This design was run with modified .lib files in place of the original ASAP7 PDK's. Gate delays, capacitances and power were changed (see the excerpt below), so these are not the results of the original ASAP7. The PDK's .lef, .gds and wire RC files are unchanged.

[config.mk]
export PLATFORM = asap7
export DESIGN_NAME = fetch_queue
export DESIGN_NICKNAME = d
export VERILOG_FILES = /design/src/rtl/fetch_queue.sv
export SDC_FILE = /design/constraint.sdc
export NUM_CORES = 1
export LEC_CHECK = 0
export ABC_AREA = 1
export ABC_CLOCK_PERIOD_IN_PS = 1130
export BUFFER_PORTS_ARGS = -buffer_cell BUFx2_ASAP7_75t_R
export CAP_MARGIN = 0
export CORE_MARGIN = 1.2
export CORE_UTILIZATION = 50
export CORNER = TC
export CTS_CLUSTER_SIZE = 8
export DETAILED_ROUTE_END_ITERATION = 6
export GPL_TIMING_DRIVEN = 1
export PLACE_DENSITY = 0.7
export SKIP_CTS_REPAIR_TIMING = 1
export SLEW_MARGIN = 20
export SYNTH_ARGS = -nofsm -noshare
export SYNTH_HDL_FRONTEND = slang
export SYNTH_SLANG_ARGS = --single-unit
export TC_NLDM_LIB_FILES = /design/modified/asap7sc7p5t_AO_RVT_TT_nldm_211120.lib /design/modified/asap7sc7p5t_INVBUF_RVT_TT_nldm_220122.lib /design/modified/asap7sc7p5t_OA_RVT_TT_nldm_211120.lib /design/modified/asap7sc7p5t_SIMPLE_RVT_TT_nldm_211120.lib /design/modified/asap7sc7p5t_SEQ_RVT_TT_nldm_220123.lib
[constraint.sdc]
# times in ps, capacitances in fF
create_clock -name clk -period 1130 [get_ports clk]
set_input_delay 113 -clock clk [delete_from_list [all_inputs] [get_ports clk]]
set_output_delay 113 -clock clk [all_outputs]
set_load 1 [all_outputs]
[src/rtl/fetch_queue.sv]
// fetch_queue: FETCH_W-wide fetch stage. It issues pipelined imem requests, tracks in-flight PCs,
// and buffers returned instructions for decode. Optional perf counters: define FETCH_QUEUE_PERF_EN.
module fetch_queue #(
   parameter int              FETCH_W   = 2,
   parameter int              PC_W      = 32,
   parameter int              INSTR_W   = 32,
   parameter int              FQ_DEPTH  = 8,
   parameter int              MAX_OUTST = 2,
   parameter logic [PC_W-1:0] RESET_PC  = '0
) (
   input  logic                       clk,
   input  logic                       reset,
   input  logic                       fetch_en,
   input  logic                       redirect_en,
   input  logic [PC_W-1:0]            redirect_pc,
   output logic                       imem_req_valid,
   input  logic                       imem_req_ready,
   output logic [PC_W-1:0]            imem_req_addr,
   input  logic                       imem_resp_valid,
   input  logic [FETCH_W*INSTR_W-1:0] imem_resp_data,
   output logic [FETCH_W-1:0]         id_valid,
   output logic [FETCH_W*PC_W-1:0]    id_pc,
   output logic [FETCH_W*INSTR_W-1:0] id_instr,
   input  logic                       id_ready
`ifdef FETCH_QUEUE_PERF_EN
   ,
   output logic [31:0]                perf_req_cnt,
   output logic [31:0]                perf_drop_cnt,
   output logic [31:0]                perf_starve_cnt
`endif
);

   localparam int          PTR_W   = (FQ_DEPTH > 1) ? $clog2(FQ_DEPTH) : 1;
   localparam int          CNT_W   = $clog2(FQ_DEPTH + 1);
   localparam int          OUT_W   = $clog2(MAX_OUTST + 1);
   localparam int          PF_W    = (MAX_OUTST > 1) ? $clog2(MAX_OUTST) : 1;
   localparam int unsigned DEPTH_U = FQ_DEPTH;

   function automatic logic [PTR_W-1:0] ptr_add(input logic [PTR_W-1:0] p, input int unsigned k);
      int unsigned s;
      s = (32'(p) + k) % DEPTH_U;
      return s[PTR_W-1:0];
   endfunction

   function automatic logic [PF_W-1:0] pf_inc(input logic [PF_W-1:0] p);
      if (32'(p) == 32'(MAX_OUTST - 1)) begin
         return '0;
      end else begin
         return p + PF_W'(1);
      end
   endfunction

   logic [PC_W-1:0]    pc_r;
   logic [PTR_W-1:0]   head_r, tail_r;
   logic [CNT_W-1:0]   count_r;
   logic [OUT_W-1:0]   outst_r, drop_r;
   logic [PF_W-1:0]    pf_rd_r, pf_wr_r;
   logic [PC_W-1:0]    pf_mem_r   [MAX_OUTST];
   logic [PC_W-1:0]    fq_pc_r    [FQ_DEPTH];
   logic [INSTR_W-1:0] fq_instr_r [FQ_DEPTH];

   logic               req_ok_s, accept_s, discard_s, push_s, pop_s;
   logic [31:0]        free_s, need_s;
   logic [CNT_W-1:0]   pop_n_s, count_nxt_s;
   logic [OUT_W-1:0]   outst_nxt_s, drop_nxt_s;

   // Request gating reserves queue space for every response still in flight.
   always_comb begin
      free_s    = 32'(FQ_DEPTH) - 32'(count_r);
      need_s    = (32'(outst_r) + 32'd1) * 32'(FETCH_W);
      req_ok_s  = fetch_en && !redirect_en && (32'(outst_r) < 32'(MAX_OUTST)) && (free_s >= need_s);
      accept_s  = req_ok_s && imem_req_ready;
      discard_s = redirect_en || (drop_r != '0);
      push_s    = imem_resp_valid && !discard_s;
      pop_s     = id_ready && (count_r != '0) && !redirect_en;
      pop_n_s   = (32'(count_r) < 32'(FETCH_W)) ? count_r : CNT_W'(FETCH_W);

      if (redirect_en) begin
         count_nxt_s = '0;
      end else begin
         count_nxt_s = count_r + (push_s ? CNT_W'(FETCH_W) : '0) - (pop_s ? pop_n_s : '0);
      end

      case ({accept_s, imem_resp_valid})
         2'b10:   outst_nxt_s = outst_r + OUT_W'(1);
         2'b01:   outst_nxt_s = outst_r - OUT_W'(1);
         default: outst_nxt_s = outst_r;
      endcase

      // Everything still in flight after a redirect belongs to the old stream.
      if (redirect_en) begin
         drop_nxt_s = outst_nxt_s;
      end else if (imem_resp_valid && (drop_r != '0)) begin
         drop_nxt_s = drop_r - OUT_W'(1);
      end else begin
         drop_nxt_s = drop_r;
      end
   end

   // Control state: fetch PC, queue pointers, in-flight and drop bookkeeping.
   always_ff @(posedge clk or posedge reset) begin
      if (reset) begin
         pc_r    <= RESET_PC;
         head_r  <= '0;
         tail_r  <= '0;
         count_r <= '0;
         outst_r <= '0;
         drop_r  <= '0;
         pf_rd_r <= '0;
         pf_wr_r <= '0;
      end else begin
         count_r <= count_nxt_s;
         outst_r <= outst_nxt_s;
         drop_r  <= drop_nxt_s;
         if (redirect_en) begin
            pc_r   <= redirect_pc & {{(PC_W-2){1'b1}}, 2'b00};
            head_r <= '0;
            tail_r <= '0;
         end else begin
            if (accept_s) pc_r <= pc_r + PC_W'(4 * FETCH_W);
            if (push_s)   tail_r <= ptr_add(tail_r, FETCH_W);
            if (pop_s)    head_r <= ptr_add(head_r, 32'(pop_n_s));
         end
         if (accept_s)        pf_wr_r <= pf_inc(pf_wr_r);
         if (imem_resp_valid) pf_rd_r <= pf_inc(pf_rd_r);
      end
   end

   // Storage arrays: in-flight PCs and queued instruction/PC pairs.
   always_ff @(posedge clk) begin
      if (accept_s) pf_mem_r[pf_wr_r] <= pc_r;
      if (push_s) begin
         for (int i = 0; i < FETCH_W; i++) begin
            fq_pc_r[ptr_add(tail_r, i)]    <= pf_mem_r[pf_rd_r] + PC_W'(4 * i);
            fq_instr_r[ptr_add(tail_r, i)] <= imem_resp_data[i*INSTR_W +: INSTR_W];
         end
      end
   end

   // Decode lanes read straight from the queue head.
   always_comb begin
      id_valid = '0;
      id_pc    = '0;
      id_instr = '0;
      for (int i = 0; i < FETCH_W; i++) begin
         id_valid[i]                 = (32'(count_r) > 32'(i)) && !redirect_en;
         id_pc[i*PC_W +: PC_W]       = fq_pc_r[ptr_add(head_r, i)];
         id_instr[i*INSTR_W +: INSTR_W] = fq_instr_r[ptr_add(head_r, i)];
      end
   end

   assign imem_req_valid = req_ok_s;
   assign imem_req_addr  = pc_r;

`ifdef FETCH_QUEUE_PERF_EN
   // Saturating event counters.
   always_ff @(posedge clk or posedge reset) begin
      if (reset) begin
         perf_req_cnt    <= 32'd0;
         perf_drop_cnt   <= 32'd0;
         perf_starve_cnt <= 32'd0;
      end else begin
         if (accept_s && (perf_req_cnt != 32'hFFFF_FFFF))
            perf_req_cnt <= perf_req_cnt + 32'd1;
         if (imem_resp_valid && discard_s && (perf_drop_cnt != 32'hFFFF_FFFF))
            perf_drop_cnt <= perf_drop_cnt + 32'd1;
         if (id_ready && (id_valid == '0) && (perf_starve_cnt != 32'hFFFF_FFFF))
            perf_starve_cnt <= perf_starve_cnt + 32'd1;
      end
   end
`endif

   fetch_queue_chk #(.OUT_W(OUT_W)) u_chk (
      .clk        (clk),
      .reset      (reset),
      .resp_valid (imem_resp_valid),
      .outst      (outst_r)
   );

endmodule

// fetch_queue_chk: simulation checks on the imem response stream.
module fetch_queue_chk #(
   parameter int OUT_W = 2
) (
   input logic             clk,
   input logic             reset,
   input logic             resp_valid,
   input logic [OUT_W-1:0] outst
);
   resp_needs_request: assert property (@(posedge clk) disable iff (reset) !(resp_valid && (outst == '0)));
endmodule

[asap7_excerpts/config.mk]
# Excerpt of asap7/config.mk
# A value set with ?= is a default, which the design's own settings replace.
export DONT_USE_CELLS          = *x1p*_ASAP7* *xp*_ASAP7*
export DONT_USE_CELLS          += SDF* ICG*
export IO_PLACER_H             ?= M4
export IO_PLACER_V             ?= M5
export PLACE_DENSITY ?= 0.60
export MIN_ROUTING_LAYER       ?= M2
export MIN_CLK_ROUTING_LAYER   ?= M4
export MAX_ROUTING_LAYER       ?= M7
[asap7_excerpts/tech.lef]
# Excerpt of asap7/lef/asap7_tech_1x_201209.lef
LAYER M1
  TYPE ROUTING ;
  DIRECTION VERTICAL ;
  PITCH 0.036 ;
  WIDTH 0.018 ;
END M1
LAYER M2
  TYPE ROUTING ;
  DIRECTION HORIZONTAL ;
  WIDTH 0.018 ;
  PITCH 0.045 0.036 ;
END M2
LAYER M3
  TYPE ROUTING ;
  DIRECTION VERTICAL ;
  PITCH 0.036 ;
  WIDTH 0.018 ;
END M3
LAYER M4
  TYPE ROUTING ;
  DIRECTION HORIZONTAL ;
  PITCH 0.048 ;
  WIDTH 0.024 ;
END M4
LAYER M5
  TYPE ROUTING ;
  DIRECTION VERTICAL ;
  PITCH 0.048 ;
  WIDTH 0.024 ;
END M5
LAYER M6
  TYPE ROUTING ;
  DIRECTION HORIZONTAL ;
  PITCH 0.064 ;
  WIDTH 0.032 ;
END M6
LAYER M7
  TYPE ROUTING ;
  DIRECTION VERTICAL ;
  PITCH 0.064 ;
  WIDTH 0.032 ;
  TYPE ROUTING ;
  DIRECTION VERTICAL ;
END M7
# Excerpt of asap7/lef/asap7sc7p5t_28_R_1x_220121a.lef
SITE asap7sc7p5t
  CLASS CORE ;
  SIZE 0.054 BY 0.270 ;
END asap7sc7p5t
[asap7_excerpts/setRC.tcl]
# Excerpt of asap7/setRC.tcl
# Resistance in kohm and capacitance in fF, per um of wire. Final timing uses extracted values instead.
set_layer_rc -layer M2 -resistance 4.62311E-02 -capacitance 1.84542E-01
set_layer_rc -layer M3 -resistance 3.63251E-02 -capacitance 1.53955E-01
set_layer_rc -layer M4 -resistance 2.03083E-02 -capacitance 1.89434E-01
set_layer_rc -layer M5 -resistance 1.93005E-02 -capacitance 1.71593E-01
set_layer_rc -layer M6 -resistance 1.18619E-02 -capacitance 1.76146E-01
set_layer_rc -layer M7 -resistance 1.25311E-02 -capacitance 1.47030E-01
set_wire_rc -signal -resistance 3.23151E-02 -capacitance 1.73323E-01
set_wire_rc -clock -resistance 5.13971E-02 -capacitance 1.44549E-01
[asap7_excerpts/modified/cells.lib]
/* Modified .lib (not the original ASAP7 values) */
/* Excerpt of the modified library that the flow read. Cells: for some kinds of gate, the type with
   the most total area after synthesis. It also covers part of the worst setup path after layout.
   Some of that path's arcs have their delay table, with only the index points near the path's slews
   and loads. Of an arc's conditions, only those that set its delay on the path are kept. The other
   tables are samples, cut to their first index points. Units and nominal conditions, the same in
   each file, are given once. Everything else is left out. */
/* /design/modified/asap7sc7p5t_AO_RVT_TT_nldm_211120.lib (modified) */
library (asap7sc7p5t_AO_RVT_TT_nldm_211120) {
  delay_model : table_lookup;
  capacitive_load_unit (1,ff);
  leakage_power_unit : "1pW";
  time_unit : "1ps";
  voltage_unit : "1V";
  nom_voltage : 0.7;
  lu_table_template (delay_template_7x7_x1) {
    variable_1 : input_net_transition;
    variable_2 : total_output_net_capacitance;
  }
  power_lut_template (power_template_7x7_x1) {
    variable_1 : input_transition_time;
    variable_2 : total_output_net_capacitance;
  }
  cell (AO21x1_ASAP7_75t_R) {
    area : 0.08748;
    leakage_power () {
      value : 80.0798;
    }
    pin (Y) {
      direction : output;
      function : "(A1 * A2) + (B)";
      timing () {
        related_pin : "A1";
        timing_sense : positive_unate;
        timing_type : combinational;
        cell_rise (delay_template_7x7_x1) {
          index_1 ("5, 10");
          index_2 ("0.72, 1.44");
          values ( \
            "24.0648, 28.788", \
            "25.6638, 30.3848" \
          );
        }
      }
      internal_power () {
        related_pin : "B";
        when : "(!A1 * !A2)";
        rise_power (power_template_7x7_x1) {
          index_1 ("5, 10");
          index_2 ("0.72, 1.44, 2.88");
          values ( \
            "0.119265, 0.124049, 0.127965", \
            "0.114356, 0.11887, 0.12293" \
          );
        }
      }
    }
    pin (A1) {
      direction : input;
      capacitance : 0.494862;
    }
    pin (A2) {
      direction : input;
      capacitance : 0.507318;
    }
    pin (B) {
      direction : input;
      capacitance : 0.507956;
    }
  }
}
/* /design/modified/asap7sc7p5t_INVBUF_RVT_TT_nldm_220122.lib (modified) */
library (asap7sc7p5t_INVBUF_RVT_TT_nldm_211120) {
  lu_table_template (delay_template_7x7_x1) {
    variable_1 : input_net_transition;
    variable_2 : total_output_net_capacitance;
  }
  cell (BUFx2_ASAP7_75t_R) {
    area : 0.0729;
    leakage_power () {
      value : 53.2061;
    }
    pin (Y) {
      direction : output;
      function : "A";
      timing () {
        related_pin : "A";
        timing_sense : positive_unate;
        timing_type : combinational;
        cell_fall (delay_template_7x7_x1) {
          index_1 ("20, 40, 80");
          index_2 ("1.44, 2.88");
          values ( \
            "21.9276, 24.6736", \
            "27.8496, 30.7479", \
            "36.0186, 39.1411" \
          );
        }
      }
    }
    pin (A) {
      direction : input;
      capacitance : 0.544965;
    }
  }
  cell (INVx1_ASAP7_75t_R) {
    area : 0.04374;
    leakage_power () {
      value : 21.4867;
    }
    pin (Y) {
      direction : output;
      function : "!A";
    }
    pin (A) {
      direction : input;
      capacitance : 0.626127;
    }
  }
  cell (INVx2_ASAP7_75t_R) {
    area : 0.05832;
    pin (Y) {
      direction : output;
      function : "!A";
      timing () {
        related_pin : "A";
        timing_sense : negative_unate;
        timing_type : combinational;
        cell_rise (delay_template_7x7_x1) {
          index_1 ("80, 160");
          index_2 ("23.04, 46.08, 92.16");
          values ( \
            "68.9555, 109.351, 190.353", \
            "94.0801, 136.832, 216.966" \
          );
        }
      }
    }
    pin (A) {
      direction : input;
      capacitance : 1.20474;
    }
  }
  cell (INVx4_ASAP7_75t_R) {
    area : 0.08748;
    pin (Y) {
      direction : output;
      function : "!A";
      timing () {
        related_pin : "A";
        timing_sense : negative_unate;
        timing_type : combinational;
        cell_rise (delay_template_7x7_x1) {
          index_1 ("40, 80");
          index_2 ("23.04, 46.08, 92.16");
          values ( \
            "35.6782, 55.9717, 96.8409", \
            "48.1117, 69.2492, 110.111" \
          );
        }
      }
    }
    pin (A) {
      direction : input;
      capacitance : 2.35981;
    }
  }
}
/* /design/modified/asap7sc7p5t_OA_RVT_TT_nldm_211120.lib (modified) */
library (asap7sc7p5t_OA_RVT_TT_nldm_211120) {
  lu_table_template (delay_template_7x7_x1) {
    variable_1 : input_net_transition;
    variable_2 : total_output_net_capacitance;
  }
  cell (OA21x2_ASAP7_75t_R) {
    area : 0.10206;
    leakage_power () {
      value : 67.5724;
    }
    pin (Y) {
      direction : output;
      function : "(A1 * B) + (A2 * B)";
      timing () {
        related_pin : "B";
        timing_sense : positive_unate;
        timing_type : combinational;
        when : "(A1 * !A2)";
        cell_rise (delay_template_7x7_x1) {
          index_1 ("10, 20, 40");
          index_2 ("1.44, 2.88, 5.76");
          values ( \
            "33.2682, 38.5984, 47.8683", \
            "36.587, 41.9086, 51.1617", \
            "42.478, 47.8644, 57.1984" \
          );
        }
      }
    }
    pin (A1) {
      direction : input;
      capacitance : 0.482575;
    }
    pin (A2) {
      direction : input;
      capacitance : 0.508855;
    }
    pin (B) {
      direction : input;
      capacitance : 0.498209;
    }
  }
  cell (OAI21x1_ASAP7_75t_R) {
    area : 0.11664;
    pin (Y) {
      direction : output;
      function : "(!A1 * !A2) + (!B)";
      timing () {
        related_pin : "A2";
        timing_sense : negative_unate;
        timing_type : combinational;
        cell_fall (delay_template_7x7_x1) {
          index_1 ("10, 20, 40");
          index_2 ("1.44, 2.88");
          values ( \
            "16.324, 22.3432", \
            "19.5722, 25.886", \
            "24.5571, 31.8645" \
          );
        }
      }
    }
    pin (A1) {
      direction : input;
      capacitance : 0.967788;
    }
    pin (A2) {
      direction : input;
      capacitance : 0.828672;
    }
    pin (B) {
      direction : input;
      capacitance : 1.0881;
    }
  }
}
/* /design/modified/asap7sc7p5t_SIMPLE_RVT_TT_nldm_211120.lib (modified) */
library (asap7sc7p5t_SIMPLE_RVT_TT_nldm_211120) {
  lu_table_template (delay_template_7x7_x1) {
    variable_1 : input_net_transition;
    variable_2 : total_output_net_capacitance;
  }
  power_lut_template (power_template_7x7_x1) {
    variable_1 : input_transition_time;
    variable_2 : total_output_net_capacitance;
  }
  cell (AND2x2_ASAP7_75t_R) {
    area : 0.08748;
    leakage_power () {
      value : 61.4123;
    }
    pin (Y) {
      direction : output;
      function : "(A * B)";
      timing () {
        related_pin : "A";
        timing_sense : positive_unate;
        timing_type : combinational;
        cell_rise (delay_template_7x7_x1) {
          index_1 ("5, 10, 20");
          index_2 ("1.44, 2.88");
          values ( \
            "29.4324, 34.8597", \
            "31.267, 36.678", \
            "34.7637, 40.1654" \
          );
        }
      }
    }
    pin (A) {
      direction : input;
      capacitance : 0.463993;
    }
    pin (B) {
      direction : input;
      capacitance : 0.505269;
    }
  }
  cell (FAx1_ASAP7_75t_R) {
    area : 0.20412;
    leakage_power () {
      value : 112.46;
    }
    pin (CON) {
      direction : output;
      function : "(!A * !B) + (!A * !CI) + (!B * !CI)";
      timing () {
        related_pin : "A";
        timing_sense : negative_unate;
        timing_type : combinational;
        cell_rise (delay_template_7x7_x1) {
          index_1 ("5, 10, 20");
          index_2 ("0.72, 1.44, 2.88");
          values ( \
            "28.1725, 36.4368, 52.875", \
            "30.5192, 38.8623, 55.2804", \
            "34.7182, 43.0509, 59.5344" \
          );
        }
      }
    }
    pin (SN) {
      direction : output;
      function : "(A * B * !CI) + (A * !B * CI) + (!A * B * CI) + (!A * !B * !CI)";
    }
    pin (A) {
      direction : input;
      capacitance : 1.90004;
    }
    pin (B) {
      direction : input;
      capacitance : 2.07658;
    }
    pin (CI) {
      direction : input;
      capacitance : 1.55424;
    }
  }
  cell (NAND2x1_ASAP7_75t_R) {
    area : 0.08748;
    leakage_power () {
      value : 32.8448;
    }
    pin (Y) {
      direction : output;
      function : "(!A) + (!B)";
      timing () {
        related_pin : "A";
        timing_sense : negative_unate;
        timing_type : combinational;
        cell_rise (delay_template_7x7_x1) {
          index_1 ("5, 10, 20");
          index_2 ("0.72, 1.44");
          values ( \
            "10.7922, 13.875", \
            "12.5762, 15.7602", \
            "16.3807, 19.5047" \
          );
        }
      }
    }
    pin (A) {
      direction : input;
      capacitance : 0.762441;
    }
    pin (B) {
      direction : input;
      capacitance : 0.762555;
    }
  }
  cell (NOR2x1_ASAP7_75t_R) {
    area : 0.08748;
    leakage_power () {
      value : 32.8251;
    }
    pin (Y) {
      direction : output;
      function : "(!A * !B)";
      timing () {
        related_pin : "A";
        timing_sense : negative_unate;
        timing_type : combinational;
        cell_fall (delay_template_7x7_x1) {
          index_1 ("160, 320");
          index_2 ("11.52, 23.04");
          values ( \
            "89.4272, 128.092", \
            "121.146, 173.296" \
          );
        }
      }
      internal_power () {
        related_pin : "B";
        rise_power (power_template_7x7_x1) {
          index_1 ("5, 10");
          index_2 ("0.72, 1.44");
          values ( \
            "0.328437, 0.334873", \
            "0.318024, 0.327928" \
          );
        }
      }
    }
    pin (A) {
      direction : input;
      capacitance : 0.801088;
    }
    pin (B) {
      direction : input;
      capacitance : 0.813744;
    }
  }
  cell (OR3x1_ASAP7_75t_R) {
    area : 0.08748;
    leakage_power () {
      value : 33.5874;
    }
    pin (Y) {
      direction : output;
      function : "(A) + (B) + (C)";
      timing () {
        related_pin : "A";
        timing_sense : positive_unate;
        timing_type : combinational;
        cell_rise (delay_template_7x7_x1) {
          index_1 ("5, 10");
          index_2 ("0.72, 1.44");
          values ( \
            "18.7596, 23.0746", \
            "21.1224, 25.4292" \
          );
        }
      }
    }
    pin (A) {
      direction : input;
      capacitance : 0.65066;
    }
    pin (B) {
      direction : input;
      capacitance : 0.608368;
    }
    pin (C) {
      direction : input;
      capacitance : 0.608683;
    }
  }
  cell (TIEHIx1_ASAP7_75t_R) {
    area : 0.04374;
    leakage_power () {
      value : 0.499795;
    }
    pin (H) {
      direction : output;
      function : "1";
    }
  }
  cell (XOR2x2_ASAP7_75t_R) {
    area : 0.16038;
    leakage_power () {
      value : 110.076;
    }
    pin (Y) {
      direction : output;
      function : "(A * !B) + (!A * B)";
      timing () {
        related_pin : "A";
        timing_sense : positive_unate;
        timing_type : combinational;
        when : "!B";
        cell_rise (delay_template_7x7_x1) {
          index_1 ("5, 10, 20");
          index_2 ("1.44, 2.88");
          values ( \
            "31.8043, 37.1982", \
            "33.4698, 38.86", \
            "36.558, 41.9231" \
          );
        }
      }
    }
    pin (A) {
      direction : input;
      capacitance : 0.810337;
    }
    pin (B) {
      direction : input;
      capacitance : 0.855387;
    }
  }
}
/* /design/modified/asap7sc7p5t_SEQ_RVT_TT_nldm_220123.lib (modified) */
library (asap7sc7p5t_SEQ_RVT_TT_nldm_220123) {
  lu_table_template (delay_template_7x7) {
    variable_1 : input_net_transition;
    variable_2 : total_output_net_capacitance;
  }
  power_lut_template (passive_power_template_7x1) {
    variable_1 : input_transition_time;
  }
  cell (DFFASRHQNx1_ASAP7_75t_R) {
    area : 0.37908;
    pin (QN) {
      direction : output;
      function : "IQN";
      timing () {
        related_pin : "CLK";
        timing_sense : non_unate;
        timing_type : rising_edge;
        cell_fall (delay_template_7x7) {
          index_1 ("5, 10");
          index_2 ("1.44, 2.88, 5.76, 11.52");
          values ( \
            "66.8529, 77.2985, 92.7421, 117.599", \
            "68.8366, 79.2872, 94.7307, 119.593" \
          );
        }
      }
    }
    pin (CLK) {
      direction : input;
      capacitance : 0.444383;
    }
    pin (D) {
      direction : input;
      capacitance : 0.539212;
    }
    pin (RESETN) {
      direction : input;
      capacitance : 0.710198;
    }
    pin (SETN) {
      direction : input;
      capacitance : 1.03627;
    }
    ff (IQN,IQNN) {
      clear : "!SETN";
      clocked_on : "CLK";
      next_state : "!D";
      preset : "!RESETN";
    }
  }
  cell (DFFHQNx1_ASAP7_75t_R) {
    area : 0.2916;
    leakage_power () {
      value : 107.976;
    }
    pin (QN) {
      direction : output;
      function : "IQN";
    }
    pin (CLK) {
      direction : input;
      capacitance : 0.455747;
      internal_power () {
        when : "(!D * !QN)";
        fall_power (passive_power_template_7x1) {
          index_1 ("5, 10");
          values ( \
            "0.768942, 0.764343" \
          );
        }
      }
    }
    pin (D) {
      direction : input;
      capacitance : 0.536469;
    }
    ff (IQN,IQNN) {
      clocked_on : "CLK";
      next_state : "!D";
    }
  }
}
(results with the modified .lib)
* Yosys cells after proc, flatten, opt, wreduce, memory -nomap -nowiden *
Memory sizes are Yosys's and may differ from the RTL's.
Cells that the tools add are included.

word-level totals
  register bits = 48
  bits in latches = 0
  RAM bits = 576
  ROM bits = 0
  bits of input ports = 103
  output and inout port bits = 163
  word-level logic and storage cells = 71
  memories = 3

operators by class
  add/subtract/negate cells = 15
  $mul = 0
  div/mod/pow operators = 0
  $lt $le $gt $ge = 5
  equal/unequal tests = 2
  shift-type cells = 0
  muxes and demuxes = 19
  bitwise logic cells = 0
  reduce and logical (&&, ||, !) cells = 19

memory list
  name        depth  bits a word  read ports  clocked after Yosys merged registers in  write ports  line  source
  fq_instr_r  8      32           2           0                                        2            60    logic [INSTR_W-1:0] fq_instr_r [FQ_DEPTH];
  fq_pc_r     8      32           2           0                                        2            59    logic [PC_W-1:0] fq_pc_r [FQ_DEPTH];
  pf_mem_r    2      32           1           0                                        1            58    logic [PC_W-1:0] pf_mem_r [MAX_OUTST];

operator list
  cell                     count
  $mux W32                 2
  $add A32 B3 Y32 const B  1
  $add A32 B4 Y32 const B  1
  $ge A32 B4 Y1            1
  $mux W3                  4
  $mux W4                  3
  $logic_and A1 B1 Y1      10
  $reduce_bool A2 Y1       5
  $gt A4 B1 Y1 const B     2
  $add A3 B1 Y3 const B    2
  $mux W1                  6
  $mux W2                  3
  $sub A4 B4 Y5 const A    1
  $add A4 B2 Y4            1
  $lt A4 B2 Y1 const B     1
  $pmux W2 S2              1
  $reduce_bool A4 Y1       1
  $sub A2 B1 Y2 const B    2
  $sub A4 B4 Y4            1
  $add A2 B1 Y3 const B    1
  $add A3 B2 Y3 const B    1
  $add A3 B3 Y3            1
  $add A1 B1 Y1 const B    2
  $add A2 B1 Y2 const B    1
  other kinds (5)          6

* Depth between registers and ports, before layout *
  depth after elaboration = 8
  gate-level depth with buffers = 14
  mapped depth without buffers = 14

* Least setup slack after synthesis *
OpenSTA, ideal clock, no wires.

  path kind = in2reg
  start point = input port redirect_en
  end point = register count_r[3]
  arrival time = 413.1 ps
  required time = 1,099.5 ps
  slack = 686.4 ps
  stages = 8
  buffers on the path = 0
  path through = INVx1 OA211x2 AND3x1 NOR2x1 AO21x1 FAx1 OR3x1 AND3x1

between the ends
  word-level cells in the longest chain between the ends = 7
  elaborated cells on any way between the ends = 10
  those cells by class = 2 x add/sub; 3 x mux; 5 x reduce/logical

ends and longest elaborated chain
  what                    line  source
  start: declaration      14    input logic redirect_en,
  $logic_or A1 B1 Y1      73    discard_s = redirect_en || (drop_r != '0);
  $logic_not A1 Y1        74    push_s = imem_resp_valid && !discard_s;
  $logic_and A1 B1 Y1     74
  $mux W2                 81    count_nxt_s = count_r + (push_s ? CNT_W'(FETCH_W) : '0) - (pop_s ? pop_n_s : '0);
  $add A4 B2 Y4           81
  $sub A4 B4 Y4           81
  $mux W4 (*)             78    if (redirect_en) begin
  net count_nxt_s[3]      64    logic [CNT_W-1:0] pop_n_s, count_nxt_s;
  end signal: assignment  112   count_r <= count_nxt_s;
  end: declaration        55    logic [CNT_W-1:0] count_r;

The timed path passes the listed nets; every way through them passes the cells marked *.
A chain may end at the register's enable or synchronous reset.

* Final worst setup path *
  start point = register head_r[0]
  end point = output port id_instr[60]

between the ends
  word-level cells in the longest chain between the ends = 2

ends and longest elaborated chain
  what                      line  source
  start: declaration        54    logic [PTR_W-1:0] head_r, tail_r;
  start signal: assignment  122   if (pop_s) head_r <= ptr_add(head_r, 32'(pop_n_s));
  $add A3 B1 Y3             41    s = (32'(p) + k) % DEPTH_U;
  $mem_v2 Z8 W32            -
  end: declaration          23    output logic [FETCH_W*INSTR_W-1:0] id_instr,

No other way between the ends.

* Use of the excerpt's cells after synthesis *
instances and area
  cell type         count  area of all instances (um^2)
  DFFHQNx1          556    162.130
  AO21x1            810    70.859
  NOR2x1            784    68.584
  OA21x2            266    27.148
  BUFx2             310    22.599
  DFFASRHQNx1       45     17.059
  NAND2x1           177    15.484
  INVx1             280    12.247
  AND2x2            102    8.923
  OAI21x1           55     6.415
  OR3x1             48     4.199
  XOR2x2            21     3.368
  INVx2             4      0.233
  FAx1              1      0.204
  TIEHIx1           1      0.044
  other types (24)  500    65.595
  total             3,960  485.091

* Cell delays on the worst setup path of the routed design *
With extracted wires. A load is pins plus wire; the timer also models wire resistance, so a delay can differ from the table's value at that load.

launch
  path kind = reg2out
  clock arrival at the launching flip-flop = 93.8 ps

arcs
  cell type    arc        edges         wire delay to the input (ps)  input transition (ps)  fanout  output load (fF)  arc delay (ps)
  DFFASRHQNx1  CLK -> QN  rise -> fall  0.0                           9.4                    3       5.59              93.3
  INVx4        A -> Y     fall -> rise  0.4                           65.6                   111     77.81             64.1
  NOR2x1       A -> Y     rise -> fall  35.8                          209.0                  13      14.06             106.1
  INVx2        A -> Y     fall -> rise  2.1                           136.2                  58      54.73             136.6
  OA22x2       A1 -> Y    rise -> rise  12.1                          243.9                  1       0.54              82.3
  OA21x2       B -> Y     rise -> rise  0.0                           21.3                   1       0.88              34.9
  OAI21x1      A2 -> Y    rise -> fall  0.1                           17.1                   1       1.49              18.7
  BUFx2        A -> Y     fall -> fall  0.3                           46.0                   1       1.20              28.6

end of the path
  arrival time = 709.2 ps
  required time = 1,017.0 ps
  slack = 307.8 ps

(results with the modified .lib)
==> results.toml <==
[sta]
maxSlewHeadroom = 0.1811
rsz0062_at_grt = "no"
hold_viol_final = 0
setup_viol_count_final = 0
tns_ps = 0
worst_slack_ps = 307.8
min_period_ps = 822.2
period_share = 0.7276
slew_viol_final = 0
fin_worst_skew_ps = 10.37
worst_slew_pin_slew_ps = 262.1
max_freq_ghz = 1.216

[worst_setup_path]
worstPathCellList = "INVx4 -> NOR2x1 -> INVx2 -> OA22x2 -> OA21x2 -> OAI21x1 -> BUFx2"
cp_slowest_stage_delay_ps = 137
cp-endpoint = "id_instr[60]"
crit_path_start = "head_r[0]"
cp_slowest_cell = "INVx2"
r2r_slack_ps = 598
cp-start-kind = "register"
cp.required_ps = 1017
crit_path_end_kind = "output pin"
crit_arrival_ps = 709
r2r-start = "drop_r[0]"
path_max_fanout = 111
path_class = "reg -> out"
reg2reg_to = "fq_pc_r[5][26]"
r2r_cells = 6

[grt]
overflow = 0
grt_pass1_vias = 30495
grtUsagem4 = 0.02760
grt_util_all_layers = 0.1137
grt_max_degree = 130
grt_most_used_layer = "M2"
grt_use_m2 = 0.2782
use_m3 = 0.2279
grt_pass1_wl_um = 16460

[power_and_ir_drop]
power_density_nw_per_um2 = 7224
power_w = 0.003780
p_leak_nw = 204.7
ir_drop_v = 0.002161

[drt]
post-route-drc-count = 0
dr_total_vias = 34261
drt_first_pass_iters = 6
drtIter0Drc = 795
drtAntennaViolNets = 0
wl_per_cell_um = 2.482
wirelength_um = 10860
viasPerCell = 7.833

[synth]
synth_compound_area_frac = 0.3198
synth_area_per_cell_sq_um = 0.1225
synth_comb_area_leader = "compound AO/OA/AOI/OAI gates"
synthCells = 3960
synth.distinct_cells = 39
synth_area_sq_um = 485.1
synth-xor-area-share = 0.008596
synthAdderAreaFrac = 0.0004208
synth-seq-cells = 601
seq_area_frac_synth = 0.3694
yosys_warnings = 1
synthSimpleGateAreaFrac = 0.2269

[cts]
clk_pin_slew_ps = 10
clock_sinks = 601
cts_tree = "built"
cts_buffers = 85
clk_latency_ps = 96
cts_buffer_depth = 3
clockRootBuffer = "BUFx8"
cts_max_level = 3

[final_layout]
area_growth_pct = 7.857
nets = 4175
layout-drive-gt1-share = 0.2444
n_antenna_cell = 0

[placed_design]
portBuffers = 257
gp_congestion = 0.5478
hpwl_um = 6495
place_ws_ps = 409.0

[floorplan]
dieArea_sq_um = 1125
initial_core_util = 0.5067
ioPinCount = 266
coreArea_sq_um = 957.4
row_count = 114
die_w_um = 33.55
die_y_um = 33.55

[flow_run]
cap_violations = 0

[hold_path]
worstHoldPathType = "in -> reg"

[outcome]
outcome = "finished clean"
[through the flow]
step	instance area (sq um)	hold WS (ps)	utilization	std cells
6_report	523.2	36.44	0.5465	4374
5_1_grt	523.2	29.88	0.5465	4374
4_1_cts	523.2	27.95	0.5465	4374
3_5_place_dp	494.6	64.98	0.5166	4270
3_3_place_gp	494.6	64.34	0.5166	4270
2_1_floorplan	487.2	61.88	-	4009
[worst min-delay path by stage]
stage / startpoint / endpoint / slack (ps) / cells past startpoint
3_3_place_gp: fq_pc_r[7][7] / fq_pc_r[7][7] / 64 / 1
5_1_grt: redirect_pc[10] / imem_req_addr[10] / 30 / 3
3_5_place_dp: fq_pc_r[7][7] / fq_pc_r[7][7] / 65 / 1
4_1_cts: redirect_pc[15] / imem_req_addr[15] / 28 / 3
2_1_floorplan: fq_pc_r[7][5] / fq_pc_r[7][5] / 62 / 1
6_report: redirect_pc[15] / imem_req_addr[15] / 36 / 3
[cell type report]
| cell class | instances | area [sq um] |
|---|---|---|
| sequential | 601 | 179.2 |
| clock inverter | 5 | 1.152 |
| tap | 286 | 8.340 |
| tie | 51 | 2.231 |
| fill | 5013 | 434.2 |
| clock buffer | 99 | 27.47 |
| inverter | 284 | 12.64 |
| multi-input combinational | 2757 | 269.6 |
| timing repair buffer | 291 | 22.58 |
[critical path: cells and delay by family (launching register included)]
kind	cells	cell delay, ps
buffers and inverters	3	229
and+or+nand+nor	1	106
DFF	1	93
AOI/OAI and AO/OA	3	136
[synth_stat cells]
cell | count | area (sq um)
AND2x2 | 102 | 8.923
AND3x1 | 10 | 0.8748
AND4x1 | 3 | 0.3062
AO21x1 | 810 | 70.86
AO221x1 | 24 | 3.499
AO22x1 | 77 | 10.10
AO32x1 | 3 | 0.3499
AOI21x1 | 106 | 12.36
AOI22x1 | 16 | 2.333
BUFx12f | 3 | 0.7873
BUFx2 | 310 | 22.60
BUFx3 | 1 | 0.08748
BUFx5 | 1 | 0.1166
BUFx6f | 1 | 0.1458
DFFASRHQNx1 | 45 | 17.06
DFFHQNx1 | 556 | 162.1
FAx1 | 1 | 0.2041
INVx1 | 280 | 12.25
INVx2 | 4 | 0.2333
NAND2x1 | 177 | 15.48
NAND2x2 | 4 | 0.5832
NAND3x1 | 15 | 2.406
NAND3x2 | 1 | 0.2916
NOR2x1 | 784 | 68.58
NOR2x2 | 16 | 2.333
NOR3x1 | 32 | 5.132
NOR3x2 | 2 | 0.5832
OA211x2 | 118 | 13.76
OA21x2 | 266 | 27.15
OA22x2 | 56 | 8.165
OAI21x1 | 55 | 6.415
OAI22x1 | 1 | 0.1458
OR2x2 | 3 | 0.2624
OR3x1 | 48 | 4.199
OR5x1 | 1 | 0.1166
TIEHIx1 | 1 | 0.04374
TIELOx1 | 1 | 0.04374
XNOR2x2 | 5 | 0.8019
XOR2x2 | 21 | 3.368
[flip-flops by register name, summed over array words and instances, names as in the netlist]
signal	cells
fq_pc_r	240
count_r	4
pf_wr_r	1
imem_req_addr	30
head_r	3
pf_rd_r	1
tail_r	2
pf_mem_r	60
drop_r	2
outst_r	2
fq_instr_r	256
[placed cells by master, fill, tap and decap left out, drive strengths merged, types with 48 or more instances in the layout]
cell type / count
DFFHQN: 556
NOR2: 800
BUF: 390
OAI21: 55
NAND2: 181
INV: 287
OA22: 56
OA21: 266
OR3: 48
OA211: 118
AOI21: 106
AO22: 77
AND2: 102
AO21: 810
[cells by family (layout without fill, tap and decap cells)]
group                    after synthesis  count (layout)
adder cells (fa/ha/maj)                1               1
XOR/XNOR                              26              26
AO/OA/AOI/OAI                       1532            1532
AND/OR/NAND/NOR                     1198            1198
buffers and inverters                600             679
flip-flops                           601             601
other                                  2              51
[power by group]
part           switching [W]  internal [W]  leakage [nW]  total, W
combinational       0.000640      0.000835           125   0.00148
sequential          0.000166       0.00139          62.6   0.00155
clock               0.000277      0.000475          17.2  0.000752
[routing by layer]
metal  vias to the layer above  routed length, um
M1                       13430                  -
M2                       18794               4412
M3                        1798               5116
M4                         237               1093
M5                           2                234
M6                           0                  0
M7                           -                  0
(Power assumes the default switching activity.)
